**config.mk**
```make
export PLATFORM = ihp-sg13g2
export DESIGN_NAME = quadra_driver
export DESIGN_NICKNAME = d
export VERILOG_FILES = /design/src/rtl/quadra_driver.sv
export SDC_FILE = /design/constraint.sdc
export NUM_CORES = 1
export LEC_CHECK = 0
export BUFFER_PORTS_ARGS = -buffer_cell sg13g2_buf_4
export CAP_MARGIN = 20
export CORE_MARGIN = 20
export CORE_UTILIZATION = 50
export CTS_CLUSTER_DIAMETER = 40
export CTS_CLUSTER_SIZE = 6
export DETAILED_ROUTE_END_ITERATION = 10
export PLACE_DENSITY = 0.74
export SLEW_MARGIN = 30
export SYNTH_ARGS = -nofsm -noshare
export SYNTH_HDL_FRONTEND = slang
export SYNTH_SLANG_ARGS = --single-unit
```
**constraint.sdc**
```tcl
create_clock -name clk -period 8.8 [get_ports clk]
set_input_delay 1.76 -clock clk [delete_from_list [all_inputs] [get_ports clk]]
set_output_delay 1.76 -clock clk [all_outputs]
set_load 0.05 [all_outputs]
```
**src/rtl/quadra_driver.sv**
```systemverilog
// Transmit-side driver for the quadra pipeline: credit-gated sample issue,
// result FIFO capture and sticky protocol error flags.
module quadra_driver #(
    parameter int X_W       = 16,
    parameter int Y_W       = 32,
    parameter int RES_DEPTH = 8,
    parameter int TIMEOUT   = 15
) (
    input  logic                           clk,
    input  logic                           rst,
    input  logic                           en,
    input  logic [X_W-1:0]                 in_data,
    input  logic                           in_valid,
    output logic                           in_ready,
    output logic [X_W-1:0]                 x,
    output logic                           x_dv,
    input  logic [Y_W-1:0]                 y,
    input  logic                           y_dv,
    output logic [Y_W-1:0]                 res_data,
    output logic                           res_valid,
    input  logic                           res_ready,
    output logic [$clog2(RES_DEPTH+1)-1:0] inflight,
    output logic                           err_unexpected,
    output logic                           err_timeout
);

    localparam int CNT_W = $clog2(RES_DEPTH + 1);
    localparam int PTR_W = $clog2(RES_DEPTH);
    localparam int TMR_W = $clog2(TIMEOUT + 1);

    logic [Y_W-1:0]   mem [RES_DEPTH];
    logic [PTR_W-1:0] wr_ptr;
    logic [PTR_W-1:0] rd_ptr;
    logic [CNT_W-1:0] fifo_count;
    logic [TMR_W-1:0] timer;
    logic [CNT_W:0]   used;
    logic             issue;
    logic             ret;
    logic             pop;

    // Every issued sample reserves a FIFO slot until its result is popped,
    // so the pipeline can never deliver into a full FIFO.
    assign used     = {1'b0, inflight} + {1'b0, fifo_count};
    assign in_ready = !rst && en && (used < (CNT_W+1)'(RES_DEPTH)) && !err_timeout;
    assign issue    = in_valid && in_ready;
    assign ret      = y_dv && (inflight != '0);
    assign pop      = res_valid && res_ready;

    assign res_valid = (fifo_count != '0);
    assign res_data  = mem[rd_ptr];

    always_ff @(posedge clk or posedge rst) begin
        if (rst) begin
            x    <= '0;
            x_dv <= 1'b0;
        end else begin
            x_dv <= issue;
            if (issue) begin
                x <= in_data;
            end
        end
    end

    always_ff @(posedge clk or posedge rst) begin
        if (rst) begin
            inflight <= '0;
        end else begin
            case ({issue, ret})
                2'b10:   inflight <= inflight + CNT_W'(1);
                2'b01:   inflight <= inflight - CNT_W'(1);
                default: inflight <= inflight;
            endcase
        end
    end

    // Storage is cleared on reset so the head reads zero out of reset.
    always_ff @(posedge clk or posedge rst) begin
        if (rst) begin
            for (int i = 0; i < RES_DEPTH; i++) begin
                mem[i] <= '0;
            end
            wr_ptr     <= '0;
            rd_ptr     <= '0;
            fifo_count <= '0;
        end else begin
            if (ret) begin
                mem[wr_ptr] <= y;
                wr_ptr      <= wr_ptr + PTR_W'(1);
            end
            if (pop) begin
                rd_ptr <= rd_ptr + PTR_W'(1);
            end
            case ({ret, pop})
                2'b10:   fifo_count <= fifo_count + CNT_W'(1);
                2'b01:   fifo_count <= fifo_count - CNT_W'(1);
                default: fifo_count <= fifo_count;
            endcase
        end
    end

    always_ff @(posedge clk or posedge rst) begin
        if (rst) begin
            timer          <= '0;
            err_timeout    <= 1'b0;
            err_unexpected <= 1'b0;
        end else begin
            if (y_dv && (inflight == '0)) begin
                err_unexpected <= 1'b1;
            end
            if (y_dv || (inflight == '0)) begin
                timer <= '0;
            end else if (timer != TMR_W'(TIMEOUT)) begin
                timer <= timer + TMR_W'(1);
            end
            // The flag rises on the edge where the counter reaches TIMEOUT.
            if (!y_dv && (inflight != '0) && (timer == TMR_W'(TIMEOUT - 1))) begin
                err_timeout <= 1'b1;
            end
        end
    end

endmodule

```
# --- Word-level counts from Yosys, hierarchy flattened ---
# Index checks and enable logic that the tools add are counted.
word_totals:
  register_bits: 293
  input_bits: 54
  out_inout_bits: 57
  wordCells: 67
op_classes:
  n_addsub: 8
  order_cmp: 4
  n_eq_ne: 6
  n_mux: 10
  n_bitwise: 2
  reduce_logical: 20
ops:
  columns: ["cell", "count"]
  rows:
  - ["$bwmux W256", 1]
  - ["$bmux W32 S3", 1]
  - ["$demux W32 S3", 1]
  - ["$mux W32", 3]
  - ["$pmux W4 S2", 2]
  - ["$add A4 B1 Y4 const B", 3]
  - ["$logic_and A1 B1 Y1", 10]
  - ["$ge A4 B4 Y1 const B", 2]
  - ["$mux W4", 2]
  - ["$not A3 Y4", 2]
  - ["$reduce_bool A4 Y1", 2]
  - ["$sub A4 B1 Y4 const B", 2]
  - ["$add A3 B1 Y3 const B", 2]
  - ["$reduce_bool A2 Y1", 3]
  - ["$add A4 B4 Y5", 1]
  - ["$lt A5 B4 Y1 const B", 1]
  - ["$eq A2 B1 Y1 const B", 2]
  - ["$eq A2 B2 Y1 const B", 2]
  - ["$eq A4 B4 Y1 const B", 1]
  - ["$logic_not A4 Y1", 1]
  - ["$lt A4 B1 Y1 const B", 1]
  - ["$ne A4 B4 Y1 const B", 1]
  - ["$logic_not A1 Y1", 3]
  - ["$logic_or A1 B1 Y1", 1]

# --- Longest topological paths before layout ---
# Gate-level depths: netlist of the first run.
logic_depth:
  depth_word: 7
  ltp_mapped: 8
  mapped_depth_nobuf: 5

# --- Worst setup path before layout of the first run ---
# Ideal clock, no wire load.
synth_timing:
  kind: "input-to-reg"
  startpoint: "in rst"
  endpoint: "reg x_dv"
  setup_time_ns: 0.148
  t_arrival_ns: 6.654
  t_required_ns: 8.652
  slack_ns: 1.998
  stages: 3
  path_buffers: 0
  path_cell_list: "inv_1 -> nand4_1 -> a21oi_1"
synth_between:
  elab_chain_cells: 5
synth_rtl:
  columns: ["item", "line_no", "source"]
  rows:
  - ["from (decl)", "10", "input logic rst,"]
  - ["$logic_not A1 Y1 (no source line)", null, null]
  - ["$logic_and A1 B1 Y1 (3 in a row)", "44", "assign in_ready = !rst && en && (used < (CNT_W+1)'(RES_DEPTH)) && !err_timeout;"]
  - ["$logic_and A1 B1 Y1", "45", "assign issue = in_valid && in_ready;"]
  - ["via issue", "37", "logic issue;"]
  - ["to (signal assigned)", "57", "x_dv <= issue;"]
  - ["to (decl)", "16", "output logic x_dv,"]
# The timed path passes the listed nets, and every way through them passes these cells.
# A chain may end at the register's enable or synchronous reset.

# --- Final worst setup path of the first run ---
layout_timing:
  startpoint: "reg rd_ptr[0]"
  endpoint: "out res_data[20]"
layout_between:
  elab_chain_cells: 4
layout_rtl:
  columns: ["item", "line_no", "source"]
  rows:
  - ["from (decl)", "33", "logic [PTR_W-1:0] rd_ptr;"]
  - ["from (signal assigned)", "91", "rd_ptr <= rd_ptr + PTR_W'(1);"]
  - ["$not A3 Y4 (not written as such)", "50", "assign res_data = mem[rd_ptr];"]
  - ["$bmux W32 S3", "50", null]
  - ["$mux W32 (not written as such) (2 in a row)", "50", null]
  - ["to (decl)", "19", "output logic [Y_W-1:0] res_data,"]
# Every way passes these cells. The select of a mux whose other input is x is not followed.

==> out/metrics.cfg, run 1 <==
[clocking]
cts_tree = done
cts-buffers-inserted = 64
cts-root-buf = buf_8
hold_buffers = 0
cts_buffer_depth = 3
clk_pin_slew_ns = 0.02
postCtsSetupBuffers = 0
cts_num_sinks = 293
ctsResizeCount = 0
clock_latency_ns = 0.33
h-tree-depth = 3

[power_and_ir_drop]
power_leakage_nw = 1460
p_sw_frac = 0.246
switching_power_w = 0.00157
p_int_w = 0.00482
p_seq_frac = 0.460
clock_power_share = 0.231
cellPowerDensity_nw_per_um2 = 223
power_frac_comb = 0.309
finalPower_w = 0.00640
irDropWorstVdd_v = 0.00467

[floorplan]
fp.dieH_um = 262
core_area_um2 = 47700
tap-cell-count = 0
initial_core_util = 0.515
std_cell_rows = 57
die_w_um = 262
dieArea_um2 = 68500
io_pins = 111

[synth]
syn_area_per_cell_um2 = 28.7
syn_area_um2 = 24600
yosys.area.top_type = dfrbpq_1
synth-seq-area-share = 0.584
yosys_register_bits = 293
synth_top_area_frac = 0.584
yosys_warnings = 1
synthCells = 857
yosys.cell_types.count = 32
synth.net_count = 911
yosys-top-cells-area = dfrbpq_1 58%, mux2_1 22%, mux4_1 9.9%

[grt]
antenna_found_initial = 0
grt_pass1_wl_um = 62500
grt_pass1_vias = 8498
grt-ovfl-total = 0
grtUsageTotal = 0.0772
grt_max_degree = 9

[placed_design]
io_buffers = 110
hpwl_um = 28600
gp_congestion = 0.538

[route]
dr.pass1.iters = 4
route.layer.metal2.wl_um = 21300
routed-wl-metal4_um = 93
wl_per_cell_um = 37.4
drcViolationCount = 0
routed-wl-metal3_um = 18400
drt-initial-drc-count = 330
vias = 7282
wl_um = 39900
final_antenna_net_count = 0
via_per_inst = 6.82

[timing]
worst_slew_pin_slew_ns = 0.635
finalHoldViolations = 0
min_period_ns = 4.16
fmax_ghz = 0.240
relSlewSlack = 0.747
slew_viol_final = 0
finalSetupViolCount = 0
rsz0062_at_grt = false
final.setup.tns_ns = 0
post-route-period-util = 0.473
drv_fanout = 0
fin_skew_ns = 0.00586

[min_path]
min_path_type = reg2reg

[final_layout]
nets = 1103
antenna_cells_inserted = 0
area_growth_pct = 17.0
drive_gt1_frac = 0.187

[job]
maxCapViolCount = 0

[worst_setup_path]
path_max_fanout = 8
cp.required_ns = 7.04
cp-start-kind = flop
crit_type = reg2out
cp-end-kind = primary output
arrival_ns = 2.40

[outcome]
outcome = completed

-- flip-flops by register name, summed over array words and instances (netlist names) --
register / cells
wr_ptr: 3
timer: 4
x: 16
fifo_count: 4
mem: 256
x_dv: 1
err_timeout: 1
rd_ptr: 3
err_unexpected: 1
inflight: 4
-- worst max-delay path, stage by stage, from the launching register on --
cell and delay, ns:
dfrbpq_1 0.26, buf_1 0.26, buf_1 0.25, buf_1 0.33, buf_1 0.41, mux4_1 0.33, mux2_1 0.12, buf_4 0.11
-- layout make-up --
| type | count | area, um^2 |
|---|---|---|
| clock buffer | 69 | 2850 |
| clock inverter | 15 | 99.8 |
| sequential | 293 | 14400 |
| fill | 2127 | 18900 |
| inverter | 8 | 43.5 |
| timing repair buffer | 223 | 2420 |
| multi-input combinational | 459 | 8970 |
-- metrics by stage --
stage	util	std cells	hold slack [ns]	instance area [um^2]	setup slack, ns
5_1_grt	0.603	1067	0.309	28700	4.45
6_report	0.603	1067	0.292	28700	4.64
4_1_cts	0.603	1067	0.291	28700	4.57
3_5_place_dp	0.541	983	0.283	25800	4.74
3_3_place_gp	0.541	983	0.280	25800	4.73
2_1_floorplan	-	857	0.289	24600	1.88
-- worst paths after layout --
check	slack (ns)	to	startpoint	depth (start not counted)
max	4.64	res_data[20]	rd_ptr[0]	7
min	0.29	err_unexpected	err_unexpected	2
max reg2reg	6.70	mem[41]	inflight[2]	6
min reg2reg	0.29	err_unexpected	err_unexpected	2
max in group asynchronous	5.50	mem[136]	rst	9
min in group asynchronous	1.73	x[5]	rst	2
-- layer usage --
metal   part of all wire  vias up  global-route usage
Metal3              0.46       20               0.131
Metal4            0.0023        0                   0
Metal1                 -     3837                   -
Metal5                 0        -                   0
Metal2              0.54     3425               0.184
-- synthesized netlist by cell type, drive strengths merged --
cell type,instances
nand2b,3
nand2,8
a21oi,9
nor2,7
a21o,1
xnor2,10
nand4,5
nor2b,5
nor3,6
inv,8
and2,4
a22oi,2
or3,1
buf,97
or4,2
nor4,5
o21ai,2
or2,5
dfrbpq,293
mux2,308
xor2,1
mux4,64
and4,1
nand3,10
-- power by group through the flow --
stage	registers, W	clock network (W)	logic, W
CTS	0.00295	0.00148	0.00201
global placement	0.00295	0	0.00198
finish	0.00294	0.00148	0.00198
detailed placement	0.00295	0	0.00200
floorplan	0.00296	0	0.00153
global route	0.00300	0.00153	0.00211
-- cell families after synthesis --
family / after synthesis / share of synthesized area
xor gates and xnor gates: 11 / 0.00650
and+or+nand+nor: 62 / 0.0261
DFF: 293 / 0.584
muxes: 372 / 0.327
buffers and inverters: 105 / 0.0505
AOI/OAI and AO/OA: 14 / 0.00546
-- layout by cell type (no fill, tap or decap), drive strengths merged, types with 2 or more instances in the layout --
cell and count:
mux2 308, dfrbpq 293, buf 292, mux4 64
inv 23, nand3 10, xnor2 10, a21oi 9
nand2 8, nor2 7, nor3 6, nor4 5
nand4 5, nor2b 5, or2 5, and2 4
nand2b 3, or4 2, o21ai 2, a22oi 2
(Power assumes the default switching activity.)
==> run 2: changes to the inputs <==
--- a/config.mk
+++ b/config.mk
@@ -5,6 +5,7 @@
 export SDC_FILE = /design/constraint.sdc
 export NUM_CORES = 1
 export LEC_CHECK = 0
+export ABC_AREA = 1
 export BUFFER_PORTS_ARGS = -buffer_cell sg13g2_buf_4
 export CAP_MARGIN = 20
 export CORE_MARGIN = 20
==> constraint.sdc (replaced) <==
create_clock -name clk -period 4.2 [get_ports clk]
set_input_delay 0.84 -clock clk [delete_from_list [all_inputs] [get_ports clk]]
set_output_delay 0.84 -clock clk [all_outputs]
set_load 0.05 [all_outputs]
==> out/metrics.cfg, run 2 <==
[outcome]
outcome = complete, but fails checks
violations = fanout limit

[timing]
fin_skew_ns = 0.00792
finalSetupViolCount = 0
final.setup.tns_ns = 0
worst_slew_pin_slew_ns = 0.358
rsz0062_at_grt = false
slew_viol_final = 0
min_period_ns = 3.05
post-route-period-util = 0.727
relSlewSlack = 0.857
fmax_ghz = 0.327
drv_fanout = 1
finalHoldViolations = 0
whs_ns = 0.283

[worst_setup_path]
cp.required_ns = 3.36
cp-start-kind = flop
arrival_ns = 2.21
path_max_fanout = 8
r2r.worst_path.cells = 11
crit_type = reg2out
cp-end-kind = primary output

[grt]
grt-ovfl-total = 0
antenna_found_initial = 0
grtUsageTotal = 0.0982
grt_pass1_vias = 11400
grt_pass1_wl_um = 78000
grt_max_degree = 17

[synth]
synth_common_cells = 296 x nand2_1, 293 x dfrbpq_1, 287 x o21ai_1
yosys-top-cells-area = dfrbpq_1 60%, o21ai_1 11%, nand2_1 9.0%
synth.net_count = 1420
yosys_warnings = 1
yosys_register_bits = 293
syn_area_um2 = 24000
synth.most_common_cell = nand2_1
yosys.area.top_type = dfrbpq_1
synth_top_area_frac = 0.598
syn_area_per_cell_um2 = 17.6
yosys.cell_types.count = 30
yosys_most_used_dff = dfrbpq_1
synthCells = 1366
synth-seq-area-share = 0.598

[clocking]
ctsResizeCount = 0
cts_num_sinks = 293
hold_buffers = 0
clock_latency_ns = 0.39
cts-root-buf = buf_8
clk_pin_slew_ns = 0.02
postCtsSetupBuffers = 0
h-tree-depth = 4
cts_buffer_depth = 3
cts-buffers-inserted = 76
cts_tree = done

[final_layout]
largest_register_ff_count = 256
design_area_um2 = 29900
antenna_cells_inserted = 0
area_growth_pct = 24.7
reg_top3 = mem x256, x x16
top_register = mem
drive_gt1_frac = 0.136
nFillCells = 2218
final_common_cell = nand2_1
nets = 1686
layout_common_cells = 296 x nand2_1, 293 x dfrbpq_1, 287 x o21ai_1
stdcell_count = 1663

[floorplan]
fp.dieH_um = 259
die_w_um = 259
initial_core_util = 0.509
std_cell_rows = 57
core_area_um2 = 47200
tap-cell-count = 0
dieArea_um2 = 67100
io_pins = 111

[placed_design]
dpl_cell_area_um2 = 26000
hpwl_um = 35400
io_buffers = 110
gp_congestion = 0.489
dp.cells = 1554

[route]
wl_per_cell_um = 29.9
vias = 11000
final_antenna_net_count = 0
via_per_inst = 6.60
dr.pass1.iters = 4
drt-initial-drc-count = 578
wl_um = 49800
drcViolationCount = 0

[job]
maxCapViolCount = 0

[min_path]
whs_path_depth = 2
min_path_type = reg2reg

[power_and_ir_drop]
power_leakage_nw = 1340
cellPowerDensity_nw_per_um2 = 439
irDropWorstVdd_v = 0.0113

run 2: cell count changes after synthesis, sizes merged, moves of 31 or more:
cell    delta
mux4      -64
a221oi    +46
inv       +76
nand2    +293
mux2     -272
a22oi     +31
o21ai    +285
nand2b    +35
a21oi     +39
run 2: final timing paths:
check	start	to	slack [ns]
setup / recovery	rd_ptr[0]	res_data[22]	1.15
hold / removal	mem[83]	mem[83]	0.28
setup reg to reg	inflight[3]	mem[77]	2.23
hold reg to reg	mem[83]	mem[83]	0.28
max in group asynchronous	rst	timer[1]	2.25
min in group asynchronous	rst	mem[102]	0.91
run 2: metrics by stage:
step,total power [W],setup slack (ns),utilization
after CTS,0.0131,1.10,0.635
after detailed placement,0.00912,1.53,0.551
final,0.0131,1.15,0.635
after floorplan,0.00796,0.890,-
after global placement,0.00902,1.64,0.551
after global routing,0.0137,0.901,0.635
run 2: cell families after synthesis:
kind of cell,share of synthesized area
DFF,0.598
and+or+nand+nor,0.137
muxes,0.0272
AOI/OAI and AO/OA,0.174
xor gates and xnor gates,0.00726
buffers and inverters,0.0558
run 2: where the power goes:
part | internal, W | switching [W] | total, W
registers | 0.00537 | 0.000427 | 0.00580
logic | 0.00121 | 0.00213 | 0.00334
clock network | 0.00289 | 0.00110 | 0.00398
total | 0.00947 | 0.00365 | 0.0131
run 2: area by class of cell:
class                   instances  area [um^2]  area share
repair buffers                285         2870      0.0958
multi-input cells             892         8300       0.277
flip-flops and latches        293        14400       0.480
clock buffers                  86         3770       0.126
clock inverters                23          152     0.00509
inverters                      84          479      0.0160
run 2: routing by layer:
metal   wire (um)  share of wire  vias up  GRT usage
Metal4       1560          0.031        0    0.00208
Metal2      25100           0.50     5243      0.235
Metal3      23100           0.46      270      0.163
Metal5          0              0        -          0
Metal1          -              -     5466          -
run 2: critical path: stages, from the launching register on:
cell and delay [ns]:
dfrbpq_1 0.19, buf_1 0.15, nor2_1 0.32, buf_1 0.27
buf_1 0.24, buf_1 0.20, a22oi_1 0.10, a21o_1 0.14
o21ai_1 0.06, buf_4 0.16
==> run 3: changes to the inputs <==
--- a/config.mk
+++ b/config.mk
@@ -5,7 +5,7 @@
 export SDC_FILE = /design/constraint.sdc
 export NUM_CORES = 1
 export LEC_CHECK = 0
-export ABC_AREA = 1
+export ABC_AREA = 0
 export BUFFER_PORTS_ARGS = -buffer_cell sg13g2_buf_4
 export CAP_MARGIN = 20
 export CORE_MARGIN = 20
==> constraint.sdc (replaced) <==
create_clock -name clk -period 3.1 [get_ports clk]
set_input_delay 0.62 -clock clk [delete_from_list [all_inputs] [get_ports clk]]
set_output_delay 0.62 -clock clk [all_outputs]
set_load 0.05 [all_outputs]
==> out/metrics.cfg, run 3 (synthesis gave the netlist of run 1 again) <==
[placed_design]
dpl_cell_area_um2 = 25900
dp_slack_ns = 1.01
hpwl_um = 29200
gp_congestion = 0.525
io_buffers = 110
dp.cells = 990

[clocking]
cts_tree = done
postCtsSetupBuffers = 0
cts-root-buf = buf_8
clock_latency_ns = 0.40
cts-buffers-inserted = 76
h-tree-depth = 4
cts_num_sinks = 293
ctsResizeCount = 0
clk_pin_slew_ns = 0.02
cts_buffer_depth = 3
hold_buffers = 0

[route]
dr.pass1.iters = 5
wl_um = 41600
routed-wl-metal3_um = 19200
drcViolationCount = 0
wl_per_cell_um = 37.8
routed-wl-metal4_um = 378
vias = 7481
via_per_inst = 6.79
final_antenna_net_count = 0
drt-initial-drc-count = 260
route.layer.metal2.wl_um = 22000

[timing]
fin_skew_ns = 0.0170
finalSetupViolCount = 0
slew_viol_final = 0
rsz0062_at_grt = false
relSlewSlack = 0.774
finalHoldViolations = 0
final.setup.tns_ns = 0
post-route-period-util = 0.797
worst_slew_pin_slew_ns = 0.566
drv_fanout = 1
fmax_ghz = 0.405
min_period_ns = 2.47
fin_ws_ns = 0.630

[final_layout]
drive_gt1_frac = 0.209
nets = 1122
antenna_cells_inserted = 0
top_register = mem
final_common_cell = mux2_1
layout_common_cells = 304 x mux2_1, 293 x dfrbpq_1, 115 x buf_1
largest_register_ff_count = 256
stdcell_count = 1101
reg_top3 = mem x256, x x16
design_area_um2 = 29800
area_growth_pct = 21.4

[grt]
antenna_found_initial = 0
grt_pass1_vias = 8560
grt_pass1_wl_um = 64800
grt-ovfl-total = 0
grtUsageTotal = 0.0812
grt_max_degree = 17

[min_path]
min_path_type = reg2reg

[power_and_ir_drop]
irDropWorstVdd_v = 0.00912
cellPowerDensity_nw_per_um2 = 652
finalPower_w = 0.0194
power_leakage_nw = 1420

[worst_setup_path]
cp-start-kind = flop
r2r_setup_slack_ns = 1.31
crit_type = reg2out
cp-end-kind = primary output
arrival_ns = 1.85
path_max_fanout = 8
cp.required_ns = 2.48

[floorplan]
initial_core_util = 0.515
dieArea_um2 = 68500
fp.dieH_um = 262
core_area_um2 = 47700
tap-cell-count = 0
std_cell_rows = 57
io_pins = 111
die_w_um = 262

[job]
maxCapViolCount = 0

[outcome]
outcome = complete, but fails checks
violations = fanout limit

-- run 3: cell count changes in the layout (fill, tap and decap cells not counted), sizes merged, moves of 46 or more --
| cell | before | now |
|---|---|---|
| a221oi | 46 | 0 |
| buf | 371 | 317 |
| inv | 107 | 32 |
| mux2 | 36 | 308 |
| mux4 | 0 | 64 |
| nand2 | 301 | 8 |
| o21ai | 287 | 2 |
-- run 3: path summary, 6_finish.rpt --
kind                                 from        endpoint  cells after the start
max                             rd_ptr[0]     res_data[2]                      5
min                        err_unexpected  err_unexpected                      2
max reg2reg                   inflight[0]         mem[15]                      7
min reg2reg                err_unexpected  err_unexpected                      2
max in group asynchronous             rst        mem[200]                      6
min in group asynchronous             rst        mem[236]                      3
-- run 3: worst max-delay path: stages (launching register included) --
cell	delay, ns
dfrbpq_1	0.30
buf_2	0.25
buf_1	0.31
mux4_1	0.30
mux2_1	0.17
buf_4	0.13
-- run 3: layer usage --
metal / share of wire / track usage / up-vias
Metal5: 0 / 0 / -
Metal2: 0.53 / 0.196 / 3536
Metal3: 0.46 / 0.135 / 56
Metal4: 0.0091 / 0 / 0
Metal1: - / - / 3889
-- run 3: final cells by class --
cell class,count,area [um^2]
Fill cell,2029,17900
Inverter,8,49.0
Timing Repair Buffer,230,2480
Clock inverter,24,165
Clock buffer,87,3790
Sequential cell,293,14400
Multi-Input combinational cell,459,8970
-- run 3: report_power, final --
part	total (W)	switching, W	internal, W
combinational	0.00565	0.00253	0.00311
sequential	0.00838	0.000718	0.00766
clock	0.00542	0.00148	0.00394
-- run 3: per-stage QoR --
| stage | util | hold slack, ns |
|---|---|---|
| 6_report | 0.625 | 0.288 |
| 5_1_grt | 0.625 | 0.309 |
| 3_3_place_gp | 0.542 | 0.277 |
| 2_1_floorplan | - | 0.289 |
| 3_5_place_dp | 0.542 | 0.282 |
| 4_1_cts | 0.625 | 0.288 |
